`src/rtl/uart_pkg.sv`:
```
// ---------------------------------------------------------------------------
// uart_pkg
//   Definitions shared by the UART receiver and transmitter.
//   - uart_state_e : the four frame-level states (idle, start, data, stop)
//   - OVERSAMPLE   : s_tick pulses per bit period
//   - MID_TICK     : tick index at the centre of the start bit
// ---------------------------------------------------------------------------
package uart_pkg;

  localparam int unsigned OVERSAMPLE = 16;
  localparam int unsigned MID_TICK   = 7;

  typedef enum logic [1:0] {
    ST_IDLE  = 2'd0,
    ST_START = 2'd1,
    ST_DATA  = 2'd2,
    ST_STOP  = 2'd3
  } uart_state_e;

endpackage : uart_pkg

```
`src/rtl/uart_rx_sync.sv`:
```
// ---------------------------------------------------------------------------
// uart_rx_sync
//   Two-flop synchronizer for the asynchronous serial line. Both flops reset
//   to 1 so that an idle (high) line is seen during and after reset, and no
//   false start edge is produced when reset is released.
//
//   Ports
//     clk   : in  - system clock, rising edge
//     reset : in  - synchronous, active-low
//     rx    : in  - raw asynchronous serial line
//     rx_s  : out - synchronized line, lags rx by 2 clk
// ---------------------------------------------------------------------------
module uart_rx_sync (
  input  logic clk,
  input  logic reset,
  input  logic rx,
  output logic rx_s
);

  logic meta_q, meta_d;
  logic sync_q, sync_d;

  always_comb begin
    meta_d = rx;
    sync_d = meta_q;
  end

  always_ff @(posedge clk) begin
    if (!reset) begin
      meta_q <= 1'b1;
      sync_q <= 1'b1;
    end else begin
      meta_q <= meta_d;
      sync_q <= sync_d;
    end
  end

  assign rx_s = sync_q;

endmodule : uart_rx_sync

```
`src/rtl/uart_rx.sv`:
```
// ---------------------------------------------------------------------------
// uart_rx
//   16x-oversampling UART receiver with a holding register and status flags.
//   The start bit is confirmed at its centre (tick MID_TICK); each data bit is
//   then sampled one full bit period (OVERSAMPLE ticks) later, LSB first. The
//   stop bit is sampled SB_TICK ticks after the last data bit. Frames with a
//   low stop bit are reported via frame_err and discarded.
//
//   Parameters
//     DBIT    : data bits per frame (2..8)
//     SB_TICK : stop-bit length in s_tick periods (16, 24 or 32)
//
//   Ports
//     clk          : in  - system clock, rising edge
//     reset        : in  - synchronous, active-low
//     s_tick       : in  - one-clk enable at 16x baud
//     rx           : in  - asynchronous serial line, idle high
//     rd_uart      : in  - consumer acknowledge, clears rx_ready/overrun
//     dout         : out - last good frame
//     rx_ready     : out - dout holds an unread byte
//     rx_done_tick : out - one-clk pulse per completed frame (good or bad)
//     frame_err    : out - last completed frame had a low stop bit
//     overrun      : out - sticky: good frame landed on an unread byte
// ---------------------------------------------------------------------------
module uart_rx
  import uart_pkg::*;
#(
  parameter int DBIT    = 8,
  parameter int SB_TICK = 16
) (
  input  logic            clk,
  input  logic            reset,
  input  logic            s_tick,
  input  logic            rx,
  input  logic            rd_uart,
  output logic [DBIT-1:0] dout,
  output logic            rx_ready,
  output logic            rx_done_tick,
  output logic            frame_err,
  output logic            overrun
);

  localparam logic [4:0] MID_LAST  = 5'(MID_TICK);
  localparam logic [4:0] BIT_LAST  = 5'(OVERSAMPLE - 1);
  localparam logic [4:0] STOP_LAST = 5'(SB_TICK - 1);
  localparam logic [2:0] N_LAST    = 3'(DBIT - 1);

  logic rx_s;

  uart_rx_sync u_sync (
    .clk   (clk),
    .reset (reset),
    .rx    (rx),
    .rx_s  (rx_s)
  );

  uart_state_e     state_q, state_d;
  logic [4:0]      s_q, s_d;
  logic [2:0]      n_q, n_d;
  logic [DBIT-1:0] b_q, b_d;
  logic [DBIT-1:0] dout_q, dout_d;
  logic            rx_ready_q, rx_ready_d;
  logic            done_q, done_d;
  logic            frame_err_q, frame_err_d;
  logic            overrun_q, overrun_d;

  always_comb begin
    state_d     = state_q;
    s_d         = s_q;
    n_d         = n_q;
    b_d         = b_q;
    dout_d      = dout_q;
    done_d      = 1'b0;
    frame_err_d = frame_err_q;
    // A read clears both flags; a good completion below may re-set rx_ready.
    rx_ready_d  = rx_ready_q & ~rd_uart;
    overrun_d   = overrun_q & ~rd_uart;

    unique case (state_q)
      ST_IDLE: begin
        // Start edge is taken immediately, not on a tick, so the first
        // clk of idle after a stop bit can already begin the next frame.
        if (!rx_s) begin
          s_d     = '0;
          state_d = ST_START;
        end
      end

      ST_START: begin
        if (s_tick) begin
          if (s_q == MID_LAST) begin
            if (!rx_s) begin
              s_d     = '0;
              n_d     = '0;
              state_d = ST_DATA;
            end else begin
              // Line back high at mid start bit: treat as a glitch.
              state_d = ST_IDLE;
            end
          end else begin
            s_d = s_q + 5'd1;
          end
        end
      end

      ST_DATA: begin
        if (s_tick) begin
          if (s_q == BIT_LAST) begin
            s_d = '0;
            b_d = {rx_s, b_q[DBIT-1:1]};
            if (n_q == N_LAST) begin
              state_d = ST_STOP;
            end else begin
              n_d = n_q + 3'd1;
            end
          end else begin
            s_d = s_q + 5'd1;
          end
        end
      end

      ST_STOP: begin
        if (s_tick) begin
          if (s_q == STOP_LAST) begin
            state_d     = ST_IDLE;
            done_d      = 1'b1;
            frame_err_d = ~rx_s;
            if (rx_s) begin
              dout_d     = b_q;
              rx_ready_d = 1'b1;
              // Overwriting an unread byte is an overrun unless the consumer
              // is reading it in this very clk.
              overrun_d  = (overrun_q | rx_ready_q) & ~rd_uart;
            end
          end else begin
            s_d = s_q + 5'd1;
          end
        end
      end

      default: state_d = ST_IDLE;
    endcase
  end

  always_ff @(posedge clk) begin
    if (!reset) begin
      state_q     <= ST_IDLE;
      s_q         <= '0;
      n_q         <= '0;
      b_q         <= '0;
      dout_q      <= '0;
      rx_ready_q  <= 1'b0;
      done_q      <= 1'b0;
      frame_err_q <= 1'b0;
      overrun_q   <= 1'b0;
    end else begin
      state_q     <= state_d;
      s_q         <= s_d;
      n_q         <= n_d;
      b_q         <= b_d;
      dout_q      <= dout_d;
      rx_ready_q  <= rx_ready_d;
      done_q      <= done_d;
      frame_err_q <= frame_err_d;
      overrun_q   <= overrun_d;
    end
  end

  assign dout         = dout_q;
  assign rx_ready     = rx_ready_q;
  assign rx_done_tick = done_q;
  assign frame_err    = frame_err_q;
  assign overrun      = overrun_q;

endmodule : uart_rx

```
`config.mk`:
```
export PLATFORM = ihp-sg13g2
export DESIGN_NAME = uart_rx
export DESIGN_NICKNAME = d
export VERILOG_FILES = /design/src/rtl/uart_pkg.sv /design/src/rtl/uart_rx_sync.sv /design/src/rtl/uart_rx.sv
export SDC_FILE = /design/constraint.sdc
export NUM_CORES = 1
export LEC_CHECK = 0
export BUFFER_PORTS_ARGS = -buffer_cell sg13g2_buf_2
export CORE_AREA = 18 18 101 104
export CTS_BUF_LIST = sg13g2_buf_2
export DETAILED_ROUTE_END_ITERATION = 16
export DIE_AREA = 0 0 119 122
export PLACE_DENSITY = 0.63
export SYNTH_ARGS = -nofsm -noshare
export SYNTH_HDL_FRONTEND = slang
export SYNTH_SLANG_ARGS = --single-unit
```
`constraint.sdc`:
```
create_clock -name clk -period 1.7 [get_ports clk]
set_input_delay 0.17 -clock clk [delete_from_list [all_inputs] [get_ports clk]]
set_output_delay 0.17 -clock clk [all_outputs]
set_load 0.05 [all_outputs]
```
After elaboration in Yosys (flattened, before gate mapping)
Cells that the tools add are included.
{ "classes": {"add_sub_neg": 2, "n_eq_ne": 17, "mux": 34, "bitwise_logic": 6, "reduce_logical": 9} }
{ "ops": {"columns": ["operator", "count"], "rows": [
  ["5-bit 2-to-1 mux", 7],
  ["2-bit != test (second input constant)", 11],
  ["5-bit case mux with 4 select lines", 1],
  ["2-bit 2-to-1 mux", 9],
  ["3-bit 2-to-1 mux", 6],
  ["1-bit 2-to-1 mux", 9],
  ["3-bit AND reduction", 3],
  ["2-bit case mux with 4 select lines", 1],
  ["4-bit AND reduction", 2],
  ["8-bit AND reduction", 1],
  ["7-bit AND reduction", 1],
  ["3-bit case mux with 2 select lines", 1],
  ["5-bit by 1-bit adder with 5-bit output (second input constant)", 1],
  ["5-bit by 3-bit equality test with 1-bit output (second input constant)", 1],
  ["5-bit by 4-bit equality test with 1-bit output (second input constant)", 1],
  ["2-bit equality test (second input constant)", 2],
  ["3-bit by 1-bit adder with 3-bit output (second input constant)", 1],
  ["1-bit bitwise AND", 3],
  ["3-bit equality test (second input constant)", 1],
  ["2-bit by 1-bit equality test with 1-bit output (second input constant)", 1],
  ["2-bit logical NOT", 1],
  ["1-bit NOT", 2],
  ["2-bit nonzero test", 1],
  ["1-bit bitwise OR", 1]
]} }
{ "word_totals": {"regBits": 32, "input_bits": 5, "out_inout_bits": 12, "elab_cells": 79} }

Depth between registers and ports, before layout
Gate-level depths: netlist of run 1.
{ "logic_depth": {"depth_word": 6, "ltp_mapped": 8, "mapped_depth_nobuf": 5} }

Hierarchy
Synthesis of run 1 repeated with hierarchy kept, for this count alone.
{ "unflattened": {"hier_cells": 183, "hier_area_um2": 3057.2} }
{ "by_module_without_submodules": {"columns": ["module", "n_inst", "cells_each", "area_per_inst_um2", "seq_area_each_um2"], "rows": [
  ["uart_rx", 1, 178, 2933.8, 1469.7],
  ["uart_rx_sync", 1, 5, 123.4, 98.0]
]} }

Worst setup path before layout of run 1
No wires, ideal clock.
{ "synth_path": {"path_kind": "register to register", "from": "register s_q[0]", "to": "register n_q[0]", "setup_time_ps": 127, "arrival_ps": 1019, "required_time_ps": 1573, "setup_slack_ps": 554, "path_stages_with_launch": 9, "path_buffers": 3, "period_less_slack_ps": 1146, "cell_sequence": "dfrbpq_1 nand3b_1 buf_4 or2_1 buf_4 nor3_2 buf_8 nand3b_1 o21ai_1"} }
{ "synth_via": {"elab_chain_cells": 3, "elab_cells_between_ends": 5, "classes_between": "eq/ne: 4; reduce/logical: 1"} }
{ "synth_rtl": {"columns": ["item", "line_no", "rtl"], "rows": [
  ["from (decl)", "uart_rx.sv:58", "logic [4:0] s_q, s_d;"],
  ["from (signal assigned)", "uart_rx.sv:148", "s_q <= '0;"],
  ["from (signal assigned)", "uart_rx.sv:158", "s_q <= s_d;"],
  ["5-bit by 4-bit equality test with 1-bit output / 5-bit by 3-bit equality test with 1-bit output (equally long branches)", "uart_rx.sv:108, uart_rx.sv:91", null],
  ["2-bit != test (no line)", null, null],
  ["7-bit AND reduction (no line) (*)", null, null],
  ["to (signal assigned)", "uart_rx.sv:159", "n_q <= n_d;"],
  ["to (decl)", "uart_rx.sv:59", "logic [2:0] n_q, n_d;"]
]} }
Every way passes the cells marked *; elsewhere a longest branch is shown, timed or not.
A chain may end at the register's enable or synchronous reset.

Final worst setup path of run 1
Ends and elaborated chain as after synthesis.

==> results of run 1 <==
[Yosys cell counts]
cell type  count
and3_1         1
nor4_2         1
mux2_1         9
nand4_1        4
or4_1          2
buf_1          2
and4_1         1
nand2_2        5
buf_8          2
nand2b_1      12
a21oi_1       19
buf_2          1
nor2_2         1
nand3b_1       2
o21ai_1       11
nor2_1         8
or2_1          1
a221oi_1       1
buf_4          3
tiehi          1
and2_1        11
nand2_1       10
inv_1          8
or3_1          1
a22oi_1        3
dfrbpq_1      32
nor3_1         9
nor2b_1        4
or2_2          1
a21o_1         1
nand3_1        3
nor3_2         1
[cells by family after synthesis]
| logic type | Yosys count | synth area share [%] |
|---|---|---|
| other | 1 | 0.2441 |
| buffers and inverters | 16 | 5.308 |
| DFF | 32 | 52.72 |
| muxes | 9 | 5.491 |
| AOI/OAI and AO/OA | 35 | 11.16 |
| and+or+nand+nor | 78 | 25.08 |
[state kept, by name, summed over array words and instances, names as in the netlist]
name and flops:
u_sync.meta_q 1, s_q 5, b_q 8, u_sync.rx_s 1, overrun 1, rx_ready 1
n_q 3, state_q 2, frame_err 1, dout 8, rx_done_tick 1
[area by class of cell]
| cell class | count | area [µm²] |
|---|---|---|
| flip-flops and latches | 32 | 1568 |
| tie cells | 32 | 232.2 |
| multi-input cells | 122 | 1241 |
| fillers | 425 | 3464 |
| clock buffers | 9 | 81.65 |
| inverters | 8 | 43.55 |
| repair buffers | 26 | 235.9 |
[per-stage QoR]
| stage | setup WS, ps | hold slack (ps) | cell area, µm² | utilization (%) |
|---|---|---|---|---|
| 2_1_floorplan | 554.2 | 228.1 | 3199 | - |
| 3_3_place_gp | 397.1 | 257.8 | 3320 | 48.36 |
| 3_5_place_dp | 400.9 | 264.4 | 3320 | 48.36 |
| 4_1_cts | 382.5 | 41.61 | 3402 | 49.55 |
| 5_1_grt | 238.0 | 16.76 | 3402 | 49.55 |
| 6_report | 369.6 | 53.14 | 3402 | 49.55 |
[report_power, final]
group	internal, µW	switching (µW)
Sequential	1010	3.78
Clock	103	157
Combinational	12.2	28.2
[how the worst min path moves through the flow]
stage                     cells after the start  slack, ps          start           to
after global placement                        1        260  u_sync.meta_q  u_sync.rx_s
final                                         2         50        rd_uart      overrun
after CTS                                     2         40        rd_uart      overrun
after floorplan                               1        230        rd_uart      overrun
after detailed placement                      1        260  u_sync.meta_q  u_sync.rx_s
after global routing                          2         20        rd_uart      overrun
[routing by layer]
layer / vias up / share of wire [%]
Metal1: 700 / -
Metal2: 544 / 54
Metal3: 10 / 45
Metal4: 0 / 1.3
Metal5: - / 0
==> flow_summary.json, run 1 <==
{
  "status": "finished clean",
  "leakagePower_uw": 0.2224,
  "reg2reg_depth": 6,
  "critPathTopFamily": "simple AND/OR/NAND/NOR gates",
  "dieArea_um2": 14520,
  "post-cts-setup-buffers": 0,
  "first_pass_iters": 4,
  "metal3_usage_pct": 7.803,
  "required_ps": 1810,
  "slowest_stage": "nor3_2",
  "routed_via_density": 5.476,
  "h-tree-depth": 3,
  "gp_congestion": 0.4555,
  "drive_gt1_share_pct": 15.72,
  "timing.rr.end": "n_q[0]",
  "ys_seq_area_share_pct": 52.72,
  "rsz0062_at_grt": "no",
  "avgSynthCellArea_um2": 17.39,
  "crit_top_cell": "nand3b_1",
  "crit_path_cell_trace": "nand3b_1 -> or2_1 -> nor3_2 -> buf_2 -> nand3b_1 -> o21ai_1",
  "ctsHoldBuffers": 0,
  "synth-seq-cells": 32,
  "fin_crit_ps": 1330,
  "overflow": 0,
  "routedWlPerCell_um": 19.97,
  "yosys_warnings": 1,
  "hpwl_um": 3430,
  "r2r_slack_ps": 370,
  "io_buffer_count": 16,
  "metal2_usage_pct": 13.46,
  "routed-wl-metal3_um": 2055,
  "fin_worst_skew_ps": 3.796,
  "synth_area_um2": 2974,
  "clock_sinks": 32,
  "synth_area_leaders": "dfrbpq_1 (53%), a21oi_1 (5.8%), mux2_1 (5.5%), nand2b_1 (3.7%), and2_1 (3.4%)",
  "crit_fanout": 8,
  "dp_cells": 220,
  "worstPathArrival_ps": 1440,
  "first_global_vias": 1334,
  "use_metal4_pct": 0,
  "p_per_area_nw_per_um2": 387.9,
  "routed_wirelength_um": 4572,
  "drv_fanout": 0,
  "wl_metal2_um": 2457,
  "grt_pass1_wl_um": 7984,
  "crit_end": "n_q[0]",
  "initial_core_util_pct": 43.31,
  "worst-path-buf-inv": 1,
  "cts_tree": "built",
  "fmaxAchievable_mhz": 751.7,
  "worstSetupStartpoint": "s_q[0]",
  "power_uw": 1320,
  "io_pins": 17,
  "tapCellCount": 0,
  "slowest_delay_ps": 330,
  "syn_inst": 171,
  "start_kind": "flip-flop",
  "period_share_pct": 78.26,
  "drv_slew": 0,
  "cts.root.buffer_cell": "buf_2",
  "final_cell_mix": "dfrbpq_1 (32), tiehi (32), buf_2 (26)",
  "std_cell_rows": 22,
  "setup_viol": 0,
  "yosysTopAreaCell": "dfrbpq_1",
  "drc": 0,
  "ir_worst_vdd_v": 0.002051,
  "core_um2": 6866,
  "drt_iter0_drc": 85,
  "synth.distinct_cells": 32,
  "vias": 1254,
  "die-height_um": 122,
  "numCtsBuffers": 9,
  "relSlewSlack_pct": 84.20,
  "hold_viol": 0,
  "nNetsFinal": 236,
  "critPathKind": "reg2reg",
  "reg2reg_from": "s_q[0]",
  "netlist.area_leader.share_pct": 52.72,
  "syn2layout_area_growth_pct": 14.40,
  "cts_buffer_depth": 2,
  "tightestPinTransition_ps": 396.3,
  "wl_metal4_um": 58,
  "instances_no_fill": 229,
  "grt_antenna_before_repair": 0,
  "grt.busiest_layer": "Metal2",
  "track_usage_pct": 5.115,
  "ant_nets": 0,
  "hold_path.class": "in2reg",
  "path_clk_slew_ps": 50,
  "cp-end-kind": "flip-flop",
  "die_w_um": 119,
  "diodes": 0,
  "critical_path_depth": 6,
  "grt_max_degree": 9,
  "worstSkewPairLatency_ps": 240,
  "fin_setup_tns_ps": 0,
  "maxCapViolCount": 0,
  "ctsResizeCount": 0
}
Note: power is estimated with default switching activity, not from simulation.
==> inputs of run 2 (changes only) <==
--- a/config.mk
+++ b/config.mk
@@ -5,12 +5,13 @@
 export SDC_FILE = /design/constraint.sdc
 export NUM_CORES = 1
 export LEC_CHECK = 0
+export ABC_AREA = 1
 export BUFFER_PORTS_ARGS = -buffer_cell sg13g2_buf_2
-export CORE_AREA = 18 18 101 104
+export CORE_AREA = 18 18 99 102
 export CTS_BUF_LIST = sg13g2_buf_2
 export DETAILED_ROUTE_END_ITERATION = 16
-export DIE_AREA = 0 0 119 122
-export PLACE_DENSITY = 0.63
+export DIE_AREA = 0 0 117 120
+export PLACE_DENSITY = 0.66
 export SYNTH_ARGS = -nofsm -noshare
 export SYNTH_HDL_FRONTEND = slang
 export SYNTH_SLANG_ARGS = --single-unit
==> constraint.sdc (replaced) <==
create_clock -name clk -period 1.18 [get_ports clk]
set_input_delay 0.118 -clock clk [delete_from_list [all_inputs] [get_ports clk]]
set_output_delay 0.118 -clock clk [all_outputs]
set_load 0.05 [all_outputs]
==> run 2 against run 1 <==
Sequential share of layout area down 2.4 points. Area after synthesis down 5.1%. Die area down 3.3%. Largest cell class unchanged.
==> flow_summary.json, run 2 <==
{
  "cts_buffer_depth": 2,
  "initial_core_util_pct": 44.10,
  "worstSkewPairLatency_ps": 240,
  "first_global_vias": 1298,
  "h-tree-depth": 3,
  "avgSynthCellArea_um2": 15.10,
  "wl_metal4_um": 50,
  "io_buffer_count": 16,
  "internal_power_uw": 1813,
  "grt_max_degree": 9,
  "nNetsFinal": 274,
  "cp-end-kind": "flip-flop",
  "routed-wl-metal3_um": 1925,
  "hold_path.class": "in2reg",
  "drive_gt1_share_pct": 23.22,
  "ys_seq_area_share_pct": 55.53,
  "setup_viol": 0,
  "fmaxAchievable_mhz": 861.4,
  "final_util_pct": 56.29,
  "dieArea_um2": 14040,
  "relSlewSlack_pct": 91.99,
  "crit_fanout": 3,
  "cts_tree": "built",
  "final_cell_mix": "buf_2 (33), nand2_1 (32), tiehi (32)",
  "ant_nets": 0,
  "crit_top_cell": "buf_2",
  "hpwl_um": 3399,
  "die-height_um": 120,
  "drc": 0,
  "routedWlPerCell_um": 17.45,
  "fin_worst_skew_ps": 7.871,
  "maxCapViolCount": 0,
  "track_usage_pct": 4.785,
  "period_share_pct": 98.38,
  "routed_via_density": 4.970,
  "tapCellCount": 0,
  "overflow": 0,
  "synth_area_um2": 2823,
  "synth_area_leaders": "dfrbpq_1 (56%), nand2_1 (11%), a21oi_1 (10%), inv_1 (4.6%), o21ai_1 (4.2%)",
  "synth.distinct_cells": 20,
  "io_pins": 17,
  "wl_metal2_um": 2679,
  "yosysTopAreaCell": "dfrbpq_1",
  "final_common_cell": "buf_2",
  "synthTopCellsByCount": "nand2_1 (44), a21oi_1 (32), dfrbpq_1 (32)",
  "drv_slew": 0,
  "p_per_area_nw_per_um2": 643.0,
  "grt_pass1_wl_um": 7257,
  "rsz0062_at_grt": "yes",
  "die_w_um": 117,
  "gp_congestion": 0.4681,
  "numCtsBuffers": 9,
  "synth-seq-cells": 32,
  "start_kind": "flip-flop",
  "slowest_delay_ps": 200,
  "first_pass_iters": 4,
  "slowest_stage": "dfrbpq_1",
  "whs_ps": 45.49,
  "tightestPinTransition_ps": 200.9,
  "switchingPower_uw": 504.2,
  "hold_viol": 0,
  "yosysMostFrequentCell": "nand2_1",
  "critPathKind": "reg2reg",
  "p_sw_share_pct": 21.76,
  "drv_fanout": 0,
  "status": "finished clean",
  "clock_sinks": 32,
  "netlist.area_leader.share_pct": 55.53,
  "p_seq_share_pct": 67.4,
  "vias": 1327,
  "core_um2": 6401,
  "drt_iter0_drc": 45,
  "required_ps": 1290,
  "syn_inst": 187,
  "p_clk_share_pct": 16.3,
  "p_comb_share_pct": 16.3,
  "synth-main-ff-cell": "dfrbpq_1",
  "grt_antenna_before_repair": 0,
  "syn2layout_area_growth_pct": 27.64,
  "worstPathArrival_ps": 1280,
  "fin_crit_ps": 1161,
  "cts.root.buffer_cell": "buf_2",
  "yosys_warnings": 1,
  "std_cell_rows": 21,
  "leakagePower_uw": 0.1818,
  "power_uw": 2317,
  "crit_path_cell_trace": "nand3_1 -> buf_2 -> nor3_2 -> buf_2 -> nand3_1 -> buf_2 -> a21oi_2 -> nor2b_1",
  "ir_worst_vdd_v": 0.005784,
  "routed_wirelength_um": 4660,
  "diodes": 0,
  "path_clk_slew_ps": 60
}
[run 2: cell types whose count changed after synthesis, moves of 5 or more]
cell      before  now
a21oi_1       19   32
and2_1        11    0
inv_1          8   24
mux2_1         9    0
nand2_1       10   44
nand2_2        5    0
nand2b_1      12    6
nand3_1        3   10
nor3_1         9    2
[run 2: stage by stage]
step                      setup slack (ps)  setup TNS, ps  std cells  area, µm²
after floorplan                      27.95              0        218       3048
after global placement               25.80              0        247       3280
after detailed placement            -1.053         -1.053        247       3280
after CTS                            16.37              0        257       3377
after global routing                -69.39          -1128        267       3603
final                                19.10              0        267       3603
[run 2: cell type report]
cell class	count	area, µm²
tie	32	232.2
multi-input combinational	125	1150
clock buffer	9	81.65
sequential	32	1573
fill	388	2798
inverter	25	141.5
timing repair buffer	44	424.6
[run 2: path summary, 6_finish.rpt]
check | depth (start not counted) | slack (ps) | start | endpoint
worst max-delay path | 8 | 20 | s_q[0] | n_q[0]
worst min register to register | 1 | 270 | u_sync.meta_q | u_sync.rx_s
worst max register to register | 8 | 20 | s_q[0] | n_q[0]
worst min-delay path | 2 | 50 | rx | u_sync.meta_q
[run 2: kinds of logic (layout without fill, tap and decap cells)]
logic type / Yosys count / count (layout) / share of synthesized area [%]
simple gates: 77 / 77 / 21.98
compound gates: 46 / 46 / 14.84
flops: 32 / 32 / 55.53
buf+inv: 29 / 78 / 6.363
xor+xnor: 2 / 2 / 1.028
other cells: 1 / 32 / 0.2571
[run 2: timing repair]
| action | CTS | global route |
|---|---|---|
| endpoints found under the setup margin | 6 | 28 |
| resized for setup | 1 | 36 |
| setup buffers | 1 | 10 |
| pin swaps | 2 | 13 |
| hold buffers | 0 | 0 |
[run 2: power groups by stage]
stage,Sequential [µW],Combinational (µW),Clock [µW]
2_1_floorplan,1580,226,0
3_3_place_gp,1580,331,0
3_5_place_dp,1580,329,0
4_1_cts,1550,331,393
5_1_grt,1560,428,439
6_report,1560,377,378
[run 2: metal layers]
metal / GRT usage [%] / share of wire [%]
Metal2: 12.91 / 57
Metal3: 7.087 / 41
Metal4: 0 / 1.1
Metal5: 0 / 0.086
[run 2: worst max-delay path: cells and delay by family, from the launching register on]
kind / cells / cell delay, ps
AOI/OAI and AO/OA: 1 / 50
buffers and inverters: 3 / 340
DFF: 1 / 200
and+or+nand+nor: 4 / 440
==> inputs of run 3 (changes only) <==
--- a/config.mk
+++ b/config.mk
@@ -5,12 +5,11 @@
 export SDC_FILE = /design/constraint.sdc
 export NUM_CORES = 1
 export LEC_CHECK = 0
-export ABC_AREA = 1
 export BUFFER_PORTS_ARGS = -buffer_cell sg13g2_buf_2
-export CORE_AREA = 18 18 99 102
+export CORE_AREA = 18 18 101 104
 export CTS_BUF_LIST = sg13g2_buf_2
 export DETAILED_ROUTE_END_ITERATION = 16
-export DIE_AREA = 0 0 117 120
+export DIE_AREA = 0 0 119 122
 export PLACE_DENSITY = 0.66
 export SYNTH_ARGS = -nofsm -noshare
 export SYNTH_HDL_FRONTEND = slang
==> run 3 against run 2 <==
Worst setup slack improved by 22 ps. Largest cell class unchanged. Combinational power fell by 82%. Routed wire length rose by 1.2%. Largest power group unchanged.
==> flow_summary.json, run 3 (synthesis gave the netlist of run 1 again) <==
{
  "vias": 1290,
  "drive_gt1_share_pct": 16.94,
  "die_w_um": 119,
  "wl_metal4_um": 48,
  "drv_fanout": 0,
  "whs_path_depth": 2,
  "hold_path.class": "in2reg",
  "power_uw": 1917,
  "final_util_pct": 51.19,
  "diodes": 0,
  "cts_buffer_depth": 2,
  "drt_iter0_drc": 104,
  "fin_setup_tns_ps": 0,
  "numCtsBuffers": 9,
  "final_cell_mix": "tiehi (32), dfrbpq_1 (29), buf_2 (27)",
  "drc": 0,
  "first_global_vias": 1369,
  "dieArea_um2": 14520,
  "io_pins": 17,
  "leakagePower_uw": 0.2225,
  "cts.root.buffer_cell": "buf_2",
  "tapCellCount": 0,
  "std_cell_rows": 22,
  "r2r_slack_ps": 40,
  "reg2reg_from": "s_q[4]",
  "reg2reg_depth": 6,
  "die-height_um": 122,
  "first_pass_iters": 4,
  "hpwl_um": 3559,
  "grt_antenna_before_repair": 0,
  "nNetsFinal": 249,
  "cp-end-kind": "flip-flop",
  "start_kind": "flip-flop",
  "holdPathEnd": "u_sync.meta_q",
  "hp-start": "rx",
  "period_share_pct": 96.52,
  "rsz0062_at_grt": "yes",
  "drv_slew": 0,
  "status": "finished clean",
  "fmaxAchievable_mhz": 878.1,
  "routed_wirelength_um": 4717,
  "fin_area_um2": 3514,
  "setup_viol": 0,
  "relSlewSlack_pct": 92.21,
  "ir_worst_vdd_v": 0.002908,
  "hold_viol": 0,
  "cts_tree": "built",
  "gp_congestion": 0.4687,
  "initial_core_util_pct": 43.31,
  "crit_fanout": 5,
  "clock_sinks": 32,
  "track_usage_pct": 5.159,
  "routed_via_density": 5.331,
  "fin_crit_ps": 1139,
  "post_dp_cell_area_um2": 3395,
  "fin_worst_skew_ps": 9.435,
  "syn2layout_area_growth_pct": 18.18,
  "grt_max_degree": 9,
  "maxCapViolCount": 0,
  "ant_nets": 0,
  "required_ps": 1300,
  "overflow": 0,
  "p_per_area_nw_per_um2": 545.5,
  "wl_metal2_um": 2509,
  "core_um2": 6866,
  "path_clk_slew_ps": 60,
  "critPathKind": "reg2reg",
  "worstSkewPairLatency_ps": 240,
  "multi_input_area_um2": 1243,
  "grt_pass1_wl_um": 7992,
  "register_area_um2": 1573,
  "fillers": 398,
  "io_buffer_count": 16,
  "timing.rr.end": "s_q[0]",
  "worstSetupStartpoint": "s_q[4]",
  "routed-wl-metal3_um": 2158,
  "tightestPinTransition_ps": 195.2,
  "routedWlPerCell_um": 19.49,
  "h-tree-depth": 3,
  "post-cts-setup-buffers": 0,
  "final_common_cell": "tiehi",
  "worstPathArrival_ps": 1260
}
-- run 3: cell type report --
type,instances,share of cell area (%)
flip-flops and latches,32,44.76
inverters,8,1.239
repair buffers,39,9.706
clock buffers,9,2.323
multi-input cells,122,35.36
tie cells,32,6.608
-- run 3: how the worst max path moves through the flow --
stage | slack [ps] | cells after the start | to
6_report | 40 | 6 | s_q[0]
5_1_grt | -30 | 6 | s_q[0]
4_1_cts | 30 | 6 | s_q[2]
3_5_place_dp | 60 | 6 | s_q[2]
3_3_place_gp | 50 | 6 | s_q[0]
2_1_floorplan | 30 | 8 | n_q[0]
-- run 3: routing by layer --
metal	part of all wire, %	GRT usage, %	up-vias
Metal1	-	-	727
Metal2	53	13.39	555
Metal3	46	8.001	8
Metal4	1.0	0	0
Metal5	0	0	-
-- run 3: per-stage QoR --
| step | setup WS, ps | cells | hold WS, ps |
|---|---|---|---|
| floorplan | 34.25 | 202 | 176.1 |
| global placement | 49.92 | 232 | 249.6 |
| detailed placement | 58.64 | 232 | 251.8 |
| CTS | 34.74 | 242 | 29.66 |
| global route | -34.68 | 242 | 4.839 |
| finish | 41.12 | 242 | 41.55 |
-- run 3: power breakdown --
| group | internal, µW | switching (µW) |
|---|---|---|
| clock | 149 | 236 |
| combinational | 22.6 | 43.7 |
| sequential | 1460 | 3.41 |
| total | 1630 | 283 |
-- run 3: worst max-delay path: stages (launching register included) --
cell and delay [ps]:
dfrbpq_1 200, nand3b_1 130, buf_1 140, nor3_1 150
and4_2 250, o21ai_1 80, a21oi_1 80
-- run 3: what timing repair did --
item / CTS / global route
hold endpoints to repair: 1 / 0
gates resized for setup: 0 / 6
hold buffers: 1 / 0
endpoints found under the setup margin: 0 / 13
